**config.mk**
```make
export PLATFORM = ihp-sg13g2
export DESIGN_NAME = uart_rx_core
export DESIGN_NICKNAME = d
export VERILOG_FILES = /design/src/rtl/uart_pkg.sv /design/src/rtl/baud_tick_gen.sv /design/src/rtl/uart_rx_core.sv
export SDC_FILE = /design/constraint.sdc
export NUM_CORES = 1
export LEC_CHECK = 0
export ABC_CLOCK_PERIOD_IN_PS = 2750
export BUFFER_PORTS_ARGS = -buffer_cell sg13g2_buf_4
export CAP_MARGIN = 40
export CORE_AREA = 18 18 89 119
export DETAILED_ROUTE_END_ITERATION = 16
export DIE_AREA = 0 0 107 137
export GPL_TIMING_DRIVEN = 0
export MAX_ROUTING_LAYER = Metal4
export PLACE_DENSITY_LB_ADDON = 0.08
export SYNTH_ARGS = -nofsm -noshare
export SYNTH_HDL_FRONTEND = slang
export SYNTH_SLANG_ARGS = --single-unit
export TNS_END_PERCENT = 30
```
**constraint.sdc**
```tcl
create_clock -name clk -period 2.75 [get_ports clk]
set_clock_uncertainty 0.15 [all_clocks]
set_input_delay 0.55 -clock clk [delete_from_list [all_inputs] [get_ports clk]]
set_output_delay 0.55 -clock clk [all_outputs]
set_load 0.01 [all_outputs]
```
**src/rtl/uart_pkg.sv**
```systemverilog
// Shared UART definitions: receiver state encoding, frame geometry and the
// baud divider computation used by both the receive and transmit paths.
package uart_pkg;

    typedef enum logic [1:0] {
        ST_IDLE  = 2'd0,
        ST_START = 2'd1,
        ST_DATA  = 2'd2,
        ST_STOP  = 2'd3
    } rx_state_e;

    localparam int DATA_BITS      = 8;
    localparam int OVERSAMPLE_DEF = 16;

    // Clocks per oversample tick; clamped to 1 so a fast baud never yields a zero divider.
    function automatic int calc_div(input int clk_freq, input int baud, input int oversample);
        int div;
        div = clk_freq / (baud * oversample);
        return (div < 1) ? 1 : div;
    endfunction

endpackage

```
**src/rtl/baud_tick_gen.sv**
```systemverilog
// Free-running divider producing a one-clock tick every DIV clocks, where DIV is
// the number of system clocks per oversample period.
module baud_tick_gen
    import uart_pkg::*;
#(
    parameter int CLK_FREQ   = 100_000_000,
    parameter int BAUD       = 9600,
    parameter int OVERSAMPLE = OVERSAMPLE_DEF
) (
    input  logic clk,
    input  logic rst,
    output logic tick
);

    localparam int DIV   = calc_div(CLK_FREQ, BAUD, OVERSAMPLE);
    localparam int CNT_W = (DIV > 1) ? $clog2(DIV) : 1;
    localparam logic [CNT_W-1:0] CNT_MAX = CNT_W'(DIV - 1);

    logic [CNT_W-1:0] cnt_q;
    logic [CNT_W-1:0] cnt_d;

    assign tick = (cnt_q == CNT_MAX);

    always_comb begin
        cnt_d = tick ? '0 : cnt_q + CNT_W'(1);
    end

    // NOTE: sequential state uses non-blocking assignments so every flop samples
    // pre-edge values, regardless of the order the always_ff blocks are evaluated in.
    always_ff @(posedge clk or negedge rst) begin
        if (!rst) begin
            cnt_q <= '0;
        end else begin
            cnt_q <= cnt_d;
        end
    end

endmodule

```
**src/rtl/uart_rx_core.sv**
```systemverilog
// 8N1 UART receiver: 2-FF input synchronizer, 16x oversampled mid-bit sampling,
// start-glitch rejection, stop-bit framing check and break handling.
module uart_rx_core
    import uart_pkg::*;
#(
    parameter int CLK_FREQ   = 100_000_000,
    parameter int BAUD       = 9600,
    parameter int OVERSAMPLE = OVERSAMPLE_DEF
) (
    input  logic       clk,
    input  logic       rst,
    input  logic       rx,
    output logic [7:0] rx_data,
    output logic       rx_done,
    output logic       frame_err,
    output logic       rx_busy
);

    localparam logic [3:0] TICK_MID  = 4'(OVERSAMPLE / 2 - 1);
    localparam logic [3:0] TICK_LAST = 4'(OVERSAMPLE - 1);
    localparam logic [2:0] BIT_LAST  = 3'(DATA_BITS - 1);

    logic tick;

    logic [1:0]           sync_q;
    logic                 rx_s;
    rx_state_e            state_q,     state_d;
    logic [3:0]           tick_cnt_q,  tick_cnt_d;
    logic [2:0]           bit_cnt_q,   bit_cnt_d;
    logic [DATA_BITS-1:0] shift_q,     shift_d;
    logic [DATA_BITS-1:0] rx_data_q,   rx_data_d;
    logic                 frame_err_q, frame_err_d;
    logic                 rx_done_q,   rx_done_d;
    logic                 wait_high_q, wait_high_d;

    baud_tick_gen #(
        .CLK_FREQ   (CLK_FREQ),
        .BAUD       (BAUD),
        .OVERSAMPLE (OVERSAMPLE)
    ) u_tick (
        .clk  (clk),
        .rst  (rst),
        .tick (tick)
    );

    assign rx_s = sync_q[1];

    always_ff @(posedge clk or negedge rst) begin
        if (!rst) begin
            sync_q <= 2'b11;
        end else begin
            sync_q <= {sync_q[0], rx};
        end
    end

    always_ff @(posedge clk or negedge rst) begin
        if (!rst) begin
            state_q <= ST_IDLE;
        end else begin
            state_q <= state_d;
        end
    end

    // wait_high_q blocks arming until the line has been seen idle, covering both
    // a break after a framing error and a line that is low when reset releases.
    always_comb begin
        state_d = state_q;
        if (tick) begin
            unique case (state_q)
                ST_IDLE:  if (!rx_s && !wait_high_q) state_d = ST_START;
                ST_START: if (tick_cnt_q == TICK_MID) state_d = rx_s ? ST_IDLE : ST_DATA;
                ST_DATA:  if (tick_cnt_q == TICK_LAST && bit_cnt_q == BIT_LAST) state_d = ST_STOP;
                ST_STOP:  if (tick_cnt_q == TICK_LAST) state_d = ST_IDLE;
                default:  state_d = ST_IDLE;
            endcase
        end
    end

    // NOTE: every variable assigned in an always_comb gets a default first, so no
    // path can leave it unassigned and infer a latch.
    always_comb begin
        rx_busy     = (state_q != ST_IDLE);
        tick_cnt_d  = tick_cnt_q;
        bit_cnt_d   = bit_cnt_q;
        shift_d     = shift_q;
        rx_data_d   = rx_data_q;
        frame_err_d = frame_err_q;
        wait_high_d = wait_high_q;
        rx_done_d   = 1'b0;
        if (tick) begin
            unique case (state_q)
                ST_IDLE: begin
                    tick_cnt_d = '0;
                    bit_cnt_d  = '0;
                    if (rx_s) wait_high_d = 1'b0;
                end
                ST_START: begin
                    if (tick_cnt_q == TICK_MID) begin
                        tick_cnt_d = '0;
                        bit_cnt_d  = '0;
                    end else begin
                        tick_cnt_d = tick_cnt_q + 4'd1;
                    end
                end
                ST_DATA: begin
                    if (tick_cnt_q == TICK_LAST) begin
                        shift_d    = {rx_s, shift_q[DATA_BITS-1:1]};
                        tick_cnt_d = '0;
                        if (bit_cnt_q != BIT_LAST) bit_cnt_d = bit_cnt_q + 3'd1;
                    end else begin
                        tick_cnt_d = tick_cnt_q + 4'd1;
                    end
                end
                ST_STOP: begin
                    if (tick_cnt_q == TICK_LAST) begin
                        rx_data_d   = shift_q;
                        frame_err_d = ~rx_s;
                        wait_high_d = ~rx_s;
                        rx_done_d   = 1'b1;
                        tick_cnt_d  = '0;
                    end else begin
                        tick_cnt_d = tick_cnt_q + 4'd1;
                    end
                end
                default: tick_cnt_d = '0;
            endcase
        end
    end

    always_ff @(posedge clk or negedge rst) begin
        if (!rst) begin
            tick_cnt_q  <= '0;
            bit_cnt_q   <= '0;
            shift_q     <= '0;
            rx_data_q   <= '0;
            frame_err_q <= 1'b0;
            rx_done_q   <= 1'b0;
            wait_high_q <= 1'b1;
        end else begin
            tick_cnt_q  <= tick_cnt_d;
            bit_cnt_q   <= bit_cnt_d;
            shift_q     <= shift_d;
            rx_data_q   <= rx_data_d;
            frame_err_q <= frame_err_d;
            rx_done_q   <= rx_done_d;
            wait_high_q <= wait_high_d;
        end
    end

    assign rx_data   = rx_data_q;
    assign rx_done   = rx_done_q;
    assign frame_err = frame_err_q;

endmodule

```
**ihp-sg13g2_excerpts/config.mk**
```make
# From ihp-sg13g2/config.mk (excerpt)
# The design's config.mk overrides what is set with ?=.
export DONT_USE_CELLS += \
sg13g2_lgcp_1 \
sg13g2_sighold \
sg13g2_slgcp_1 \
sg13g2_dfrbp_2
export MIN_ROUTING_LAYER    ?= Metal2
export MAX_ROUTING_LAYER    ?= Metal5
```
**ihp-sg13g2_excerpts/tech.lef**
```lef
# From ihp-sg13g2/lef/sg13g2_tech.lef (excerpt)
LAYER Metal2
  TYPE ROUTING ;
  DIRECTION VERTICAL ;
  PITCH 0.48 ;
  WIDTH 0.20 ;
END Metal2
LAYER Metal3
  TYPE ROUTING ;
  DIRECTION HORIZONTAL ;
  PITCH 0.42 ;
  WIDTH 0.20 ;
END Metal3
LAYER Metal4
  TYPE ROUTING ;
  DIRECTION VERTICAL ;
  PITCH 0.48 ;
  WIDTH 0.20 ;
END Metal4
LAYER Metal5
  TYPE ROUTING ;
  DIRECTION HORIZONTAL ;
  PITCH 0.42 ;
  WIDTH 0.20 ;
END Metal5
# From ihp-sg13g2/lef/sg13g2_stdcell.lef (excerpt)
SITE CoreSite
  CLASS CORE ;
  SIZE 0.48 BY 3.78 ;
END CoreSite
```
**ihp-sg13g2_excerpts/setRC.tcl**
```tcl
# From ihp-sg13g2/setRC.tcl (excerpt)
# Resistance in kohm and capacitance in pF, per um of wire. Final timing uses extracted values instead.
set_layer_rc -layer Metal2 -resistance 2.53519E-03 -capacitance 1.69121E-04
set_layer_rc -layer Metal3 -resistance 1.54329E-03 -capacitance 1.82832E-04
set_layer_rc -layer Metal4 -resistance 6.31424E-04 -capacitance 1.66454E-04
set_layer_rc -layer Metal5 -resistance 6.84051E-04 -capacitance 8.57431E-05
set_wire_rc -signal -resistance 2.07259E-03 -capacitance 1.73072E-04
set_wire_rc -clock -resistance 2.48603E-03 -capacitance 1.44812E-04
```
**ihp-sg13g2_excerpts/cells.lib**
```liberty
/* Parts of the Liberty data used for synthesis and timing (excerpt, values as in the source).
   Cells: for some kinds of gate, the type with the most instances after synthesis of run 1. Some
   cells of the worst setup path after synthesis of run 1 are included. Some of that path's arcs
   have their delay table, in full. Other cells, attributes and tables are omitted. */
/* ihp-sg13g2/lib/sg13g2_stdcell_typ_1p20V_25C.lib */
library (sg13g2_stdcell_typ_1p20V_25C) {
  delay_model : table_lookup;
  capacitive_load_unit (1,pf);
  leakage_power_unit : "1pW";
  time_unit : "1ns";
  voltage_unit : "1V";
  nom_temperature : 25;
  nom_voltage : 1.2;
  operating_conditions (sg13g2_stdcell_typ_1p20V_25C) {
    process : 1;
    temperature : 25;
    voltage : 1.2;
  }
  lu_table_template (TIMING_DELAY_7x7ds1) {
    variable_1 : input_net_transition;
    variable_2 : total_output_net_capacitance;
  }
  cell (sg13g2_buf_8) {
    area : 23.5872;
    pin (X) {
      direction : "output";
      function : "A";
      timing () {
        related_pin : "A";
        timing_sense : positive_unate;
        timing_type : combinational;
        cell_rise (TIMING_DELAY_7x7ds1) {
          index_1 ("0.0186, 0.0966, 0.174, 0.3294, 0.6408, 1.263, 2.5074");
          index_2 ("0.001, 0.1872, 0.312, 0.5184, 0.864, 1.44, 2.4");
          values ( \
            "0.0558704, 0.128711, 0.172578, 0.244419, 0.365035, 0.565099, 0.898737", \
            "0.0936785, 0.167695, 0.211413, 0.283443, 0.403843, 0.604508, 0.938082", \
            "0.118276, 0.194256, 0.23788, 0.309986, 0.430223, 0.630608, 0.964049", \
            "0.153844, 0.234287, 0.277558, 0.348997, 0.468887, 0.668695, 1.00243", \
            "0.202884, 0.292883, 0.335451, 0.406911, 0.526009, 0.725633, 1.05896", \
            "0.269509, 0.377137, 0.419155, 0.489546, 0.608051, 0.806617, 1.13888", \
            "0.359444, 0.487487, 0.536873, 0.606497, 0.725066, 0.923544, 1.25452" \
          );
        }
      }
    }
    pin (A) {
      direction : "input";
      capacitance : 0.00856578;
      rise_capacitance : 0.00870885;
      fall_capacitance : 0.00842272;
    }
  }
  cell (sg13g2_dfrbpq_1) {
    area : 48.9888;
    cell_leakage_power : 510.516;
    pin (Q) {
      direction : "output";
      function : "IQ";
      timing () {
        related_pin : "CLK";
        timing_sense : non_unate;
        timing_type : rising_edge;
        cell_rise (TIMING_DELAY_7x7ds1) {
          index_1 ("0.0186, 0.0966, 0.174, 0.3294, 0.6408, 1.263, 2.5074");
          index_2 ("0.001, 0.0234, 0.039, 0.0648, 0.108, 0.18, 0.3");
          values ( \
            "0.156312, 0.221556, 0.264872, 0.336742, 0.456284, 0.655461, 0.98727", \
            "0.193883, 0.259702, 0.303134, 0.374646, 0.494267, 0.693571, 1.02603", \
            "0.219552, 0.28525, 0.328671, 0.400172, 0.519756, 0.718981, 1.05283", \
            "0.258003, 0.323679, 0.367198, 0.438686, 0.558207, 0.75734, 1.0894", \
            "0.313349, 0.378983, 0.422406, 0.494019, 0.613563, 0.812697, 1.14462", \
            "0.389671, 0.455303, 0.498808, 0.570266, 0.689911, 0.889149, 1.22102", \
            "0.492522, 0.55849, 0.601935, 0.673454, 0.793027, 0.992345, 1.32417" \
          );
        }
      }
    }
    pin (CLK) {
      direction : "input";
      capacitance : 0.00276968;
      rise_capacitance : 0.00296935;
      fall_capacitance : 0.00253673;
    }
    pin (D) {
      direction : "input";
      capacitance : 0.00141962;
      rise_capacitance : 0.00140953;
      fall_capacitance : 0.00142972;
    }
    pin (RESET_B) {
      direction : "input";
      capacitance : 0.00508666;
      rise_capacitance : 0.00509659;
      fall_capacitance : 0.00507838;
    }
    ff (IQ,IQN) {
      clear : "RESET_B'";
      clocked_on : "CLK";
      next_state : "D";
    }
  }
  cell (sg13g2_mux2_1) {
    area : 18.144;
    cell_leakage_power : 246.339;
    pin (X) {
      direction : "output";
      function : "(!S*A0)+(S*A1)";
    }
    pin (A0) {
      direction : "input";
      capacitance : 0.00278055;
      rise_capacitance : 0.00282301;
      fall_capacitance : 0.00273808;
    }
    pin (A1) {
      direction : "input";
      capacitance : 0.00288461;
      rise_capacitance : 0.0029269;
      fall_capacitance : 0.00284232;
    }
    pin (S) {
      direction : "input";
      capacitance : 0.00505031;
      rise_capacitance : 0.00509659;
      fall_capacitance : 0.00500403;
    }
  }
  cell (sg13g2_nand2_1) {
    area : 7.2576;
    cell_leakage_power : 81.2456;
    pin (Y) {
      direction : "output";
      function : "!(A*B)";
    }
    pin (A) {
      direction : "input";
      capacitance : 0.00288593;
      rise_capacitance : 0.00292764;
      fall_capacitance : 0.00284422;
    }
    pin (B) {
      direction : "input";
      capacitance : 0.00297812;
      rise_capacitance : 0.00309603;
      fall_capacitance : 0.0028602;
    }
  }
  cell (sg13g2_nor2_1) {
    area : 7.2576;
    cell_leakage_power : 82.9235;
    pin (Y) {
      direction : "output";
      function : "!(A+B)";
    }
    pin (A) {
      direction : "input";
      capacitance : 0.00304068;
      rise_capacitance : 0.00301218;
      fall_capacitance : 0.00306918;
    }
    pin (B) {
      direction : "input";
      capacitance : 0.00291906;
      rise_capacitance : 0.00299277;
      fall_capacitance : 0.00284534;
    }
  }
  cell (sg13g2_nor3_2) {
    area : 16.3296;
    pin (Y) {
      direction : "output";
      function : "!(A+B+C)";
      timing () {
        related_pin : "C";
        timing_sense : negative_unate;
        timing_type : combinational;
        cell_rise (TIMING_DELAY_7x7ds1) {
          index_1 ("0.0186, 0.0966, 0.174, 0.3294, 0.6408, 1.263, 2.5074");
          index_2 ("0.001, 0.0468, 0.078, 0.1296, 0.216, 0.36, 0.6");
          values ( \
            "0.0462979, 0.253526, 0.390759, 0.617562, 0.997037, 1.62928, 2.68308", \
            "0.0695274, 0.282839, 0.420789, 0.648393, 1.02916, 1.66096, 2.71514", \
            "0.0837911, 0.313448, 0.451341, 0.678827, 1.05892, 1.69223, 2.74592", \
            "0.103388, 0.372808, 0.514885, 0.74282, 1.1224, 1.75539, 2.80949", \
            "0.131708, 0.469908, 0.631673, 0.872589, 1.25616, 1.88833, 2.94145", \
            "0.171893, 0.606864, 0.806901, 1.08925, 1.50625, 2.1514, 3.20189", \
            "0.229713, 0.794729, 1.05377, 1.40776, 1.91268, 2.63493, 3.73142" \
          );
        }
      }
    }
    pin (A) {
      direction : "input";
      capacitance : 0.00575969;
      rise_capacitance : 0.00569391;
      fall_capacitance : 0.00582547;
    }
    pin (B) {
      direction : "input";
      capacitance : 0.0057518;
      rise_capacitance : 0.00575015;
      fall_capacitance : 0.00575344;
    }
    pin (C) {
      direction : "input";
      capacitance : 0.00557185;
      rise_capacitance : 0.00574315;
      fall_capacitance : 0.00540054;
    }
  }
}
```
# Yosys cells after proc, flatten, opt, wreduce, memory -nomap -nowiden
# Index checks and enable logic that the tools add are counted.
# W data, S select, Z words.
[word_totals]
ff_bits = 40
in_bits = 3
[op_classes]
addsub = 3
n_eq_ne = 15
n_mux = 20
n_bitwise = 1
reduce_logical = 14
[op_table]
columns = ["cell", "n"]
rows = [
  ["$ne A2 B2 Y1 const B", 7],
  ["$pmux W4 S3", 1],
  ["$add A10 B1 Y10 const B", 1],
  ["$eq A10 B10 Y1 const B", 1],
  ["$mux W10", 1],
  ["$mux W2", 5],
  ["$reduce_and A5 Y1", 2],
  ["$mux W3", 3],
  ["$pmux W3 S3", 1],
  ["$mux W4", 2],
  ["$pmux W2 S4", 1],
  ["$reduce_and A3 Y1", 2],
  ["$mux W1", 5],
  ["$add A4 B1 Y4 const B", 1],
  ["$eq A2 B2 Y1 const B", 2],
  ["$eq A4 B3 Y1 const B", 1],
  ["$eq A4 B4 Y1 const B", 1],
  ["$reduce_and A4 Y1", 1],
  ["$reduce_bool A2 Y1", 2],
  ["$add A3 B1 Y3 const B", 1],
  ["$eq A3 B3 Y1 const B", 1],
  ["$ne A3 B3 Y1 const B", 1],
  ["$reduce_bool A3 Y1", 1],
  ["$eq A2 B1 Y1 const B", 1],
  ["other kinds (6)", 8],
]

# Logic depth before layout (Yosys ltp)
# Gate-level depths: netlist of run 1.
[logic_depth]
ltp_word = 4
ltp_mapped = 6
ltp_nobuf = 5

# Cells and area by module
# A second synthesis of run 1 with hierarchy kept.
[unflattened]
hier_cells = 148
area_unflattened_um2 = 3156.9
[modules_own_cells]
columns = ["module", "instances", "cells_each", "area_each_um2", "seq_area_each_um2"]
rows = [
  ["uart_rx_core", 1, 107, 2333.2, 1469.7],
  ["baud_tick_gen", 1, 41, 823.7, 489.9],
]

# Least setup slack after synthesis of run 1
# No wires, ideal clock.
[synth_timing]
path_kind = "reg2reg"
startpoint = "register tick_cnt_q[3]"
endpoint = "register frame_err_q, in the netlist frame_err"
setup_ps = 122
t_arrival_ps = 997
t_required_ps = 2478
path_slack_ps = 1481
stages_incl_launch_ff = 6
path_buffers = 1
period_less_slack_ps = 1269
cell_sequence = "dfrbpq_1 nand4_1 or2_1 nor3_2 buf_8 mux2_1"
[synth_between]
elab_chain_cells = 2
[synth_rtl]
columns = ["item", "line", "rtl"]
rows = [
  ["start: declaration", "uart_rx_core.sv:28", "logic [3:0] tick_cnt_q, tick_cnt_d;"],
  ["start signal: assignment", "uart_rx_core.sv:140", "tick_cnt_q <= tick_cnt_d;"],
  ["$eq A4 B4 Y1", "uart_rx_core.sv:115", "if (tick_cnt_q == TICK_LAST) begin"],
  ["$reduce_and A3 Y1 (no line)", "-", ""],
  ["end signal: assignment", "uart_rx_core.sv:144", "frame_err_q <= frame_err_d;"],
  ["end: declaration", "uart_rx_core.sv:32", "logic frame_err_q, frame_err_d;"],
]
# No other way between the ends.
# A chain may end at the register's enable or synchronous reset.

# Final worst setup path of run 1
[layout_timing]
startpoint = "register state_q[1]"
endpoint = "output port rx_busy"
[layout_between]
elab_chain_cells = 1
[layout_rtl]
columns = ["item", "line", "rtl"]
rows = [
  ["start: declaration", "uart_rx_core.sv:27", "rx_state_e state_q, state_d;"],
  ["start signal: assignment", "uart_rx_core.sv:60", "state_q <= state_d;"],
  ["$reduce_bool A2 Y1", "uart_rx_core.sv:82", "rx_busy = (state_q != ST_IDLE);"],
  ["end: declaration", "uart_rx_core.sv:16", "output logic rx_busy"],
]
# No other way between the ends.

# Cells and area after synthesis of run 1, for the excerpt's cell types
[synth_cells_by_type]
columns = ["lib_cell", "n", "area_um2"]
rows = [
  ["dfrbpq_1", 40, 1959.6],
  ["mux2_1", 18, 326.6],
  ["nor2_1", 17, 123.4],
  ["nand2_1", 14, 101.6],
  ["nor3_2", 3, 49.0],
  ["buf_8", 2, 47.2],
  ["types not in the excerpt (19)", 77, 747.4],
  ["total", 171, 3354.7],
]

# Worst setup path after synthesis of run 1, arc by arc
# No wires, ideal clock.
[synth_launch]
path_kind = "reg2reg"
launch_clk_at_ns = 0.0000
[synth_path_arcs]
columns = ["lib_cell", "pins", "edge_in_out", "input_transition_ns", "load_pF", "cell_delay_ns"]
rows = [
  ["dfrbpq_1", "CLK->Q", "rise->rise", 0.0000, 0.0261, 0.2198],
  ["nand4_1", "D->Y", "rise->fall", 0.1138, 0.0168, 0.2412],
  ["or2_1", "A->X", "fall->fall", 0.2187, 0.0114, 0.1828],
  ["nor3_2", "C->Y", "fall->rise", 0.0556, 0.0087, 0.0927],
  ["buf_8", "A->X", "rise->rise", 0.0973, 0.0459, 0.1117],
  ["mux2_1", "S->X", "rise->fall", 0.0392, 0.0014, 0.1487],
]
[synth_path_end]
t_arrival_ns = 0.9970
t_required_ns = 2.4781
path_slack_ns = 1.4811

==> qor.txt, run 1 <==
Setup Buffers After CTS = 0
area leader, netlist = dfrbpq_1
share of the synthesized area in the top cell type = 0.584
number of antenna violations at the first check in global routing = 0
status = complete, no violations
Max Fclk = 578 MHz
Initial Util = 0.484
fin cells = 204
Reg clk slew, reported paths = 0.04 ns
placed cell area = 3620 um^2
final global-route overflow total = 0
endpoints failing hold = 0
die width = 107 um
post-route ant nets = 0
GP Congestion = 0.540
num rows = 26
commonest non-fill, non-tap cell in the layout = dfrbpq_1
Critical Path AT = 1.03 ns
Startpoint Class = flop
DIE AREA = 14700 um^2
sequential area share after synthesis = 0.584
clk root buf = buf_4
Layout fillers = 382
Core ar. = 6930 um^2
pin count of the biggest net entering global routing = 9
I/O pin cnt = 14
# Taps = 0
number of H-tree levels = 3
WL per Instance = 25.0 um
Vias = 1329
post-layout util = 0.541
layout cell share with drive strength beyond 1 = 0.147
Primary FF master, synth = dfrbpq_1
Clock Tree Buf Depth = 2
count of cell types in the netlist = 25
Netlist Area Pre-Place = 3350 um^2
slew margin rel. = 0.882
CP required = 2.05 ns
post-route cell area = 3750 um^2
Max Cap Violations = 0
Num CTS Buffers = 9
crit path time final = 1.73 ns
DRC viols = 0
Ant. Diodes = 0
main area contributors after synthesis = dfrbpq_1 (58%), mux2_1 (9.7%), nor2_1 (3.7%), nand2_1 (3.0%), o21ai_1 (3.0%)
Synth Instances = 171
Synth Net Count = 174
dpl hpwl = 3.85 mm
post-cts resize count = 0
period utilisation layout = 0.630
TritonRoute pass-1 iters = 4
leak pwr = 217 nW
1st-iter DRT viols = 84
Tightest Pin Transition = 0.296 ns
via count of the first global-routing pass = 1344
Yosys warnings = 1
Worst-Skew Late Latency = 0.23 ns
die height = 137 um
drt total wl = 5.10 mm
Setup Crit Path Kind = reg -> out
max-fanout violation count = 0
CP max FO = 8
Layout area overhead = 11.9%
Max Slew Vio Count = 0
global-route wire length before repair = 8.32 mm
Avg Synthesized Cell Area = 19.6 um^2
Pwr Density = 275 nW/um^2
hold buffer count at cts = 0
commonest cells after routing, fill and taps aside = dfrbpq_1 (40), buf_4 (22), mux2_1 (18)
Yosys reg bits = 40
I/O Buffers = 13
worst vdd ir = 0.00175 V
Total GRT Usage = 0.0737
dpl cells = 195
Crit. End Element = output port
TritonCTS clock tree = done
RSZ-0062 raised after global routing = no
vias per cell = 6.51
Setup Viol. Count Final = 0
Tightest Hold Check Type = reg -> reg
clock sink count = 40
setup tns final = 0 ns
fin nets = 209
## cells in the mapped netlist, types with 5 or more instances
cell type and n:
inv_1 10, dfrbpq_1 40, nand3_1 10, nand4_1 6, mux2_1 18, nand2_1 14
a21oi_1 5, o21ai_1 11, nor2_1 17
## critical path, cell delays in order (launching register included)
cell      delay [ns]
dfrbpq_1        0.19
buf_2           0.09
buf_1           0.14
nor2_1          0.15
inv_1           0.13
buf_4           0.11
## cell families (layout without fill, tap and decap cells)
family / Yosys count / in the layout / synth area share
muxes: 18 / 18 / 0.0974
DFF: 40 / 40 / 0.584
and+or+nand+nor: 69 / 69 / 0.187
buffers and inverters: 16 / 49 / 0.0406
xor gates and xnor gates: 8 / 8 / 0.0346
AOI/OAI and AO/OA: 20 / 20 / 0.0562
## power breakdown
group / switching (W) / internal, W / total (W)
clock network: 0.000122 / 0.000120 / 0.000242
logic: 0.00000819 / 0.00000273 / 0.0000109
registers: 0.000000762 / 0.000780 / 0.000780
total: 0.000131 / 0.000902 / 0.00103
## state kept, by name (all words and copies together) (netlist names)
signal and count:
sync_q 2, tick_cnt_q 4, state_q 2, frame_err 1
wait_high_q 1, rx_done 1, u_tick.cnt_q 10, bit_cnt_q 3
shift_q 8, rx_data 8
## path summary, 6_finish.rpt
| kind | startpoint | cells past startpoint | slack (ns) | endpoint |
|---|---|---|---|---|
| setup / recovery | state_q[1] | 5 | 1.02 | rx_busy |
| hold / removal | sync_q[0] | 0 | 0.05 | sync_q[1] |
| setup reg to reg | tick_cnt_q[3] | 6 | 1.06 | rx_data[0] |
| hold reg to reg | sync_q[0] | 0 | 0.05 | sync_q[1] |
| max in group asynchronous | rst | 3 | 1.54 | rx_data[1] |
| min in group asynchronous | rst | 1 | 0.36 | shift_q[0] |
## layer usage
metal	wire length (um)	global-route usage
Metal2	2800	0.139
Metal3	2160	0.0803
Metal4	133	0
Metal5	0	-
## stage by stage
step | total power [W] | hold WS (ns) | worst slack, ns
3_3_place_gp | 0.000798 | 0.0345 | 1.31
4_1_cts | 0.00104 | 0.0519 | 1.01
5_1_grt | 0.00106 | 0.0535 | 0.905
2_1_floorplan | 0.000790 | 0.0336 | 1.48
3_5_place_dp | 0.000801 | 0.0441 | 1.07
6_report | 0.00103 | 0.0488 | 1.02
## area by class of cell
type                       count  area, um^2  share of cell area
multi-input combinational    115        1260               0.335
clock buffer                   9         131              0.0348
inverter                      10        54.4              0.0145
timing repair buffer          24         269              0.0715
buffer                         6        81.6              0.0217
sequential                    40        1960               0.522
Note: power is estimated with default switching activity, not from simulation.
==> run 2, diff against run 1 <==
ABC_CLOCK_PERIOD_IN_PS = 1700   (was 2750)
clock period = 1.7 ns   (was 2.75 ns; I/O delays follow)
==> run 2 against run 1 <==
Setup slack got worse by 0.88 ns; die area did not move; sequential power rose by 62%; utilization rose by 0.47 points; largest power group unchanged; first-iteration DRC count fell by 14%; non-clock buffer count rose by 4; combinational power rose by 62%; largest cell class unchanged.
==> qor.txt, run 2 (same netlist as run 1, synthesis figures left out) <==
status = complete, no violations
TritonCTS clock tree = done
I/O Buffers = 13
Pwr Density = 442 nW/um^2
global-route wire length before repair = 8.32 mm
TritonRoute pass-1 iters = 4
clock sink count = 40
Layout area overhead = 12.9%
RSZ-0062 raised after global routing = no
CP max FO = 8
Core ar. = 6930 um^2
Initial Util = 0.484
max-fanout violation count = 0
vias per cell = 6.43
num rows = 26
CP required = 1.66 ns
Worst-Skew Late Latency = 0.23 ns
clk root buf = buf_4
Max Cap Violations = 0
period utilisation layout = 0.920
crit path time final = 1.56 ns
Setup Crit Path Kind = reg -> reg
Crit. End Element = flop
fin cells = 208
Final WS setup = 0.136 ns
Max Slew Vio Count = 0
post-route ant nets = 0
leak pwr = 215 nW
GP Congestion = 0.540
Largest register FFs = 10
Tightest Pin Transition = 0.244 ns
# Taps = 0
Setup Viol. Count Final = 0
commonest cells after routing, fill and taps aside = dfrbpq_1 (40), buf_4 (22), mux2_1 (18)
DRC viols = 0
via count of the first global-routing pass = 1344
drt total wl = 5.16 mm
Layout fillers = 383
die height = 137 um
WL per Instance = 24.8 um
Total Power = 0.00167 W
endpoints failing hold = 0
Startpoint Class = flop
Critical Path AT = 1.52 ns
Vias = 1338
setup tns final = 0 ns
slew margin rel. = 0.903
Num CTS Buffers = 9
Clock Tree Buf Depth = 2
Max Fclk = 640 MHz
Reg clk slew, reported paths = 0.04 ns
die width = 107 um
hold buffer count at cts = 0
register bank with the most flops = u_tick.cnt_q
DIE AREA = 14700 um^2
layout cell share with drive strength beyond 1 = 0.154
I/O pin cnt = 14
Tightest Hold Check Type = reg -> reg
pre-CTS setup slack = 0.0236 ns
commonest non-fill, non-tap cell in the layout = dfrbpq_1
pin count of the biggest net entering global routing = 9
number of H-tree levels = 3
Total GRT Usage = 0.0737
worst vdd ir = 0.00284 V
number of antenna violations at the first check in global routing = 0
dpl cells = 195
1st-iter DRT viols = 72
Ant. Diodes = 0
fin nets = 213
final global-route overflow total = 0
dpl hpwl = 3.85 mm
-- run 2: cell count changes in the layout (fill, tap and decap cells not counted) --
cell	delta
buf_1	+2
buf_2	+2
-- run 2: per-layer routing --
layer	global-route usage	part of all wire	routed length, um	vias to the layer above
Metal1	-	-	-	697
Metal2	0.139	0.55	2850	608
Metal3	0.0803	0.41	2140	33
Metal4	0	0.032	164	0
Metal5	-	0	0	-
-- run 2: worst paths after layout --
kind / cells after the start / end / start / slack [ns]
min: 0 / sync_q[1] / sync_q[0] / 0.05
max: 8 / rx_data[0] / state_q[0] / 0.14
min reg2reg: 0 / sync_q[1] / sync_q[0] / 0.05
max reg2reg: 8 / rx_data[0] / state_q[0] / 0.14
max in group asynchronous: 3 / rx_data[1] / rst / 0.71
min in group asynchronous: 1 / shift_q[0] / rst / 0.15
-- run 2: where the power goes --
part           switching, W  total [W]  internal (W)
combinational     0.0000132  0.0000177    0.00000442
sequential       0.00000124    0.00126       0.00126
clock              0.000198   0.000392      0.000194
total              0.000213    0.00167       0.00146
-- run 2: area by class of cell --
| class | count | area, um^2 | share of cell area |
|---|---|---|---|
| plain buffers | 6 | 81.6 | 0.0216 |
| clock buffers | 9 | 131 | 0.0345 |
| inverters | 10 | 54.4 | 0.0144 |
| multi-input cells | 115 | 1260 | 0.333 |
| flip-flops and latches | 40 | 1960 | 0.517 |
| repair buffers | 28 | 301 | 0.0795 |
-- run 2: critical path: stages, from the launching register on --
cell	delay, ns
dfrbpq_1	0.17
buf_1	0.08
buf_1	0.15
nand2_1	0.10
or2_1	0.15
nor3_2	0.10
buf_8	0.10
buf_1	0.22
mux2_1	0.22
-- run 2: per-stage QoR --
stage          utilization  hold WS, ns  instance area [um^2]
6_report             0.546       0.0504                  3790
3_3_place_gp         0.511       0.0345                  3540
2_1_floorplan            -       0.0336                  3350
5_1_grt              0.546       0.0507                  3790
3_5_place_dp         0.523       0.0441                  3620
4_1_cts              0.541       0.0519                  3750
-- run 2: timing repair --
action / 4_1_cts / 5_1_grt
resized for setup: 0 / 1
endpoints found under the setup margin: 0 / 11
setup buffers: 0 / 4
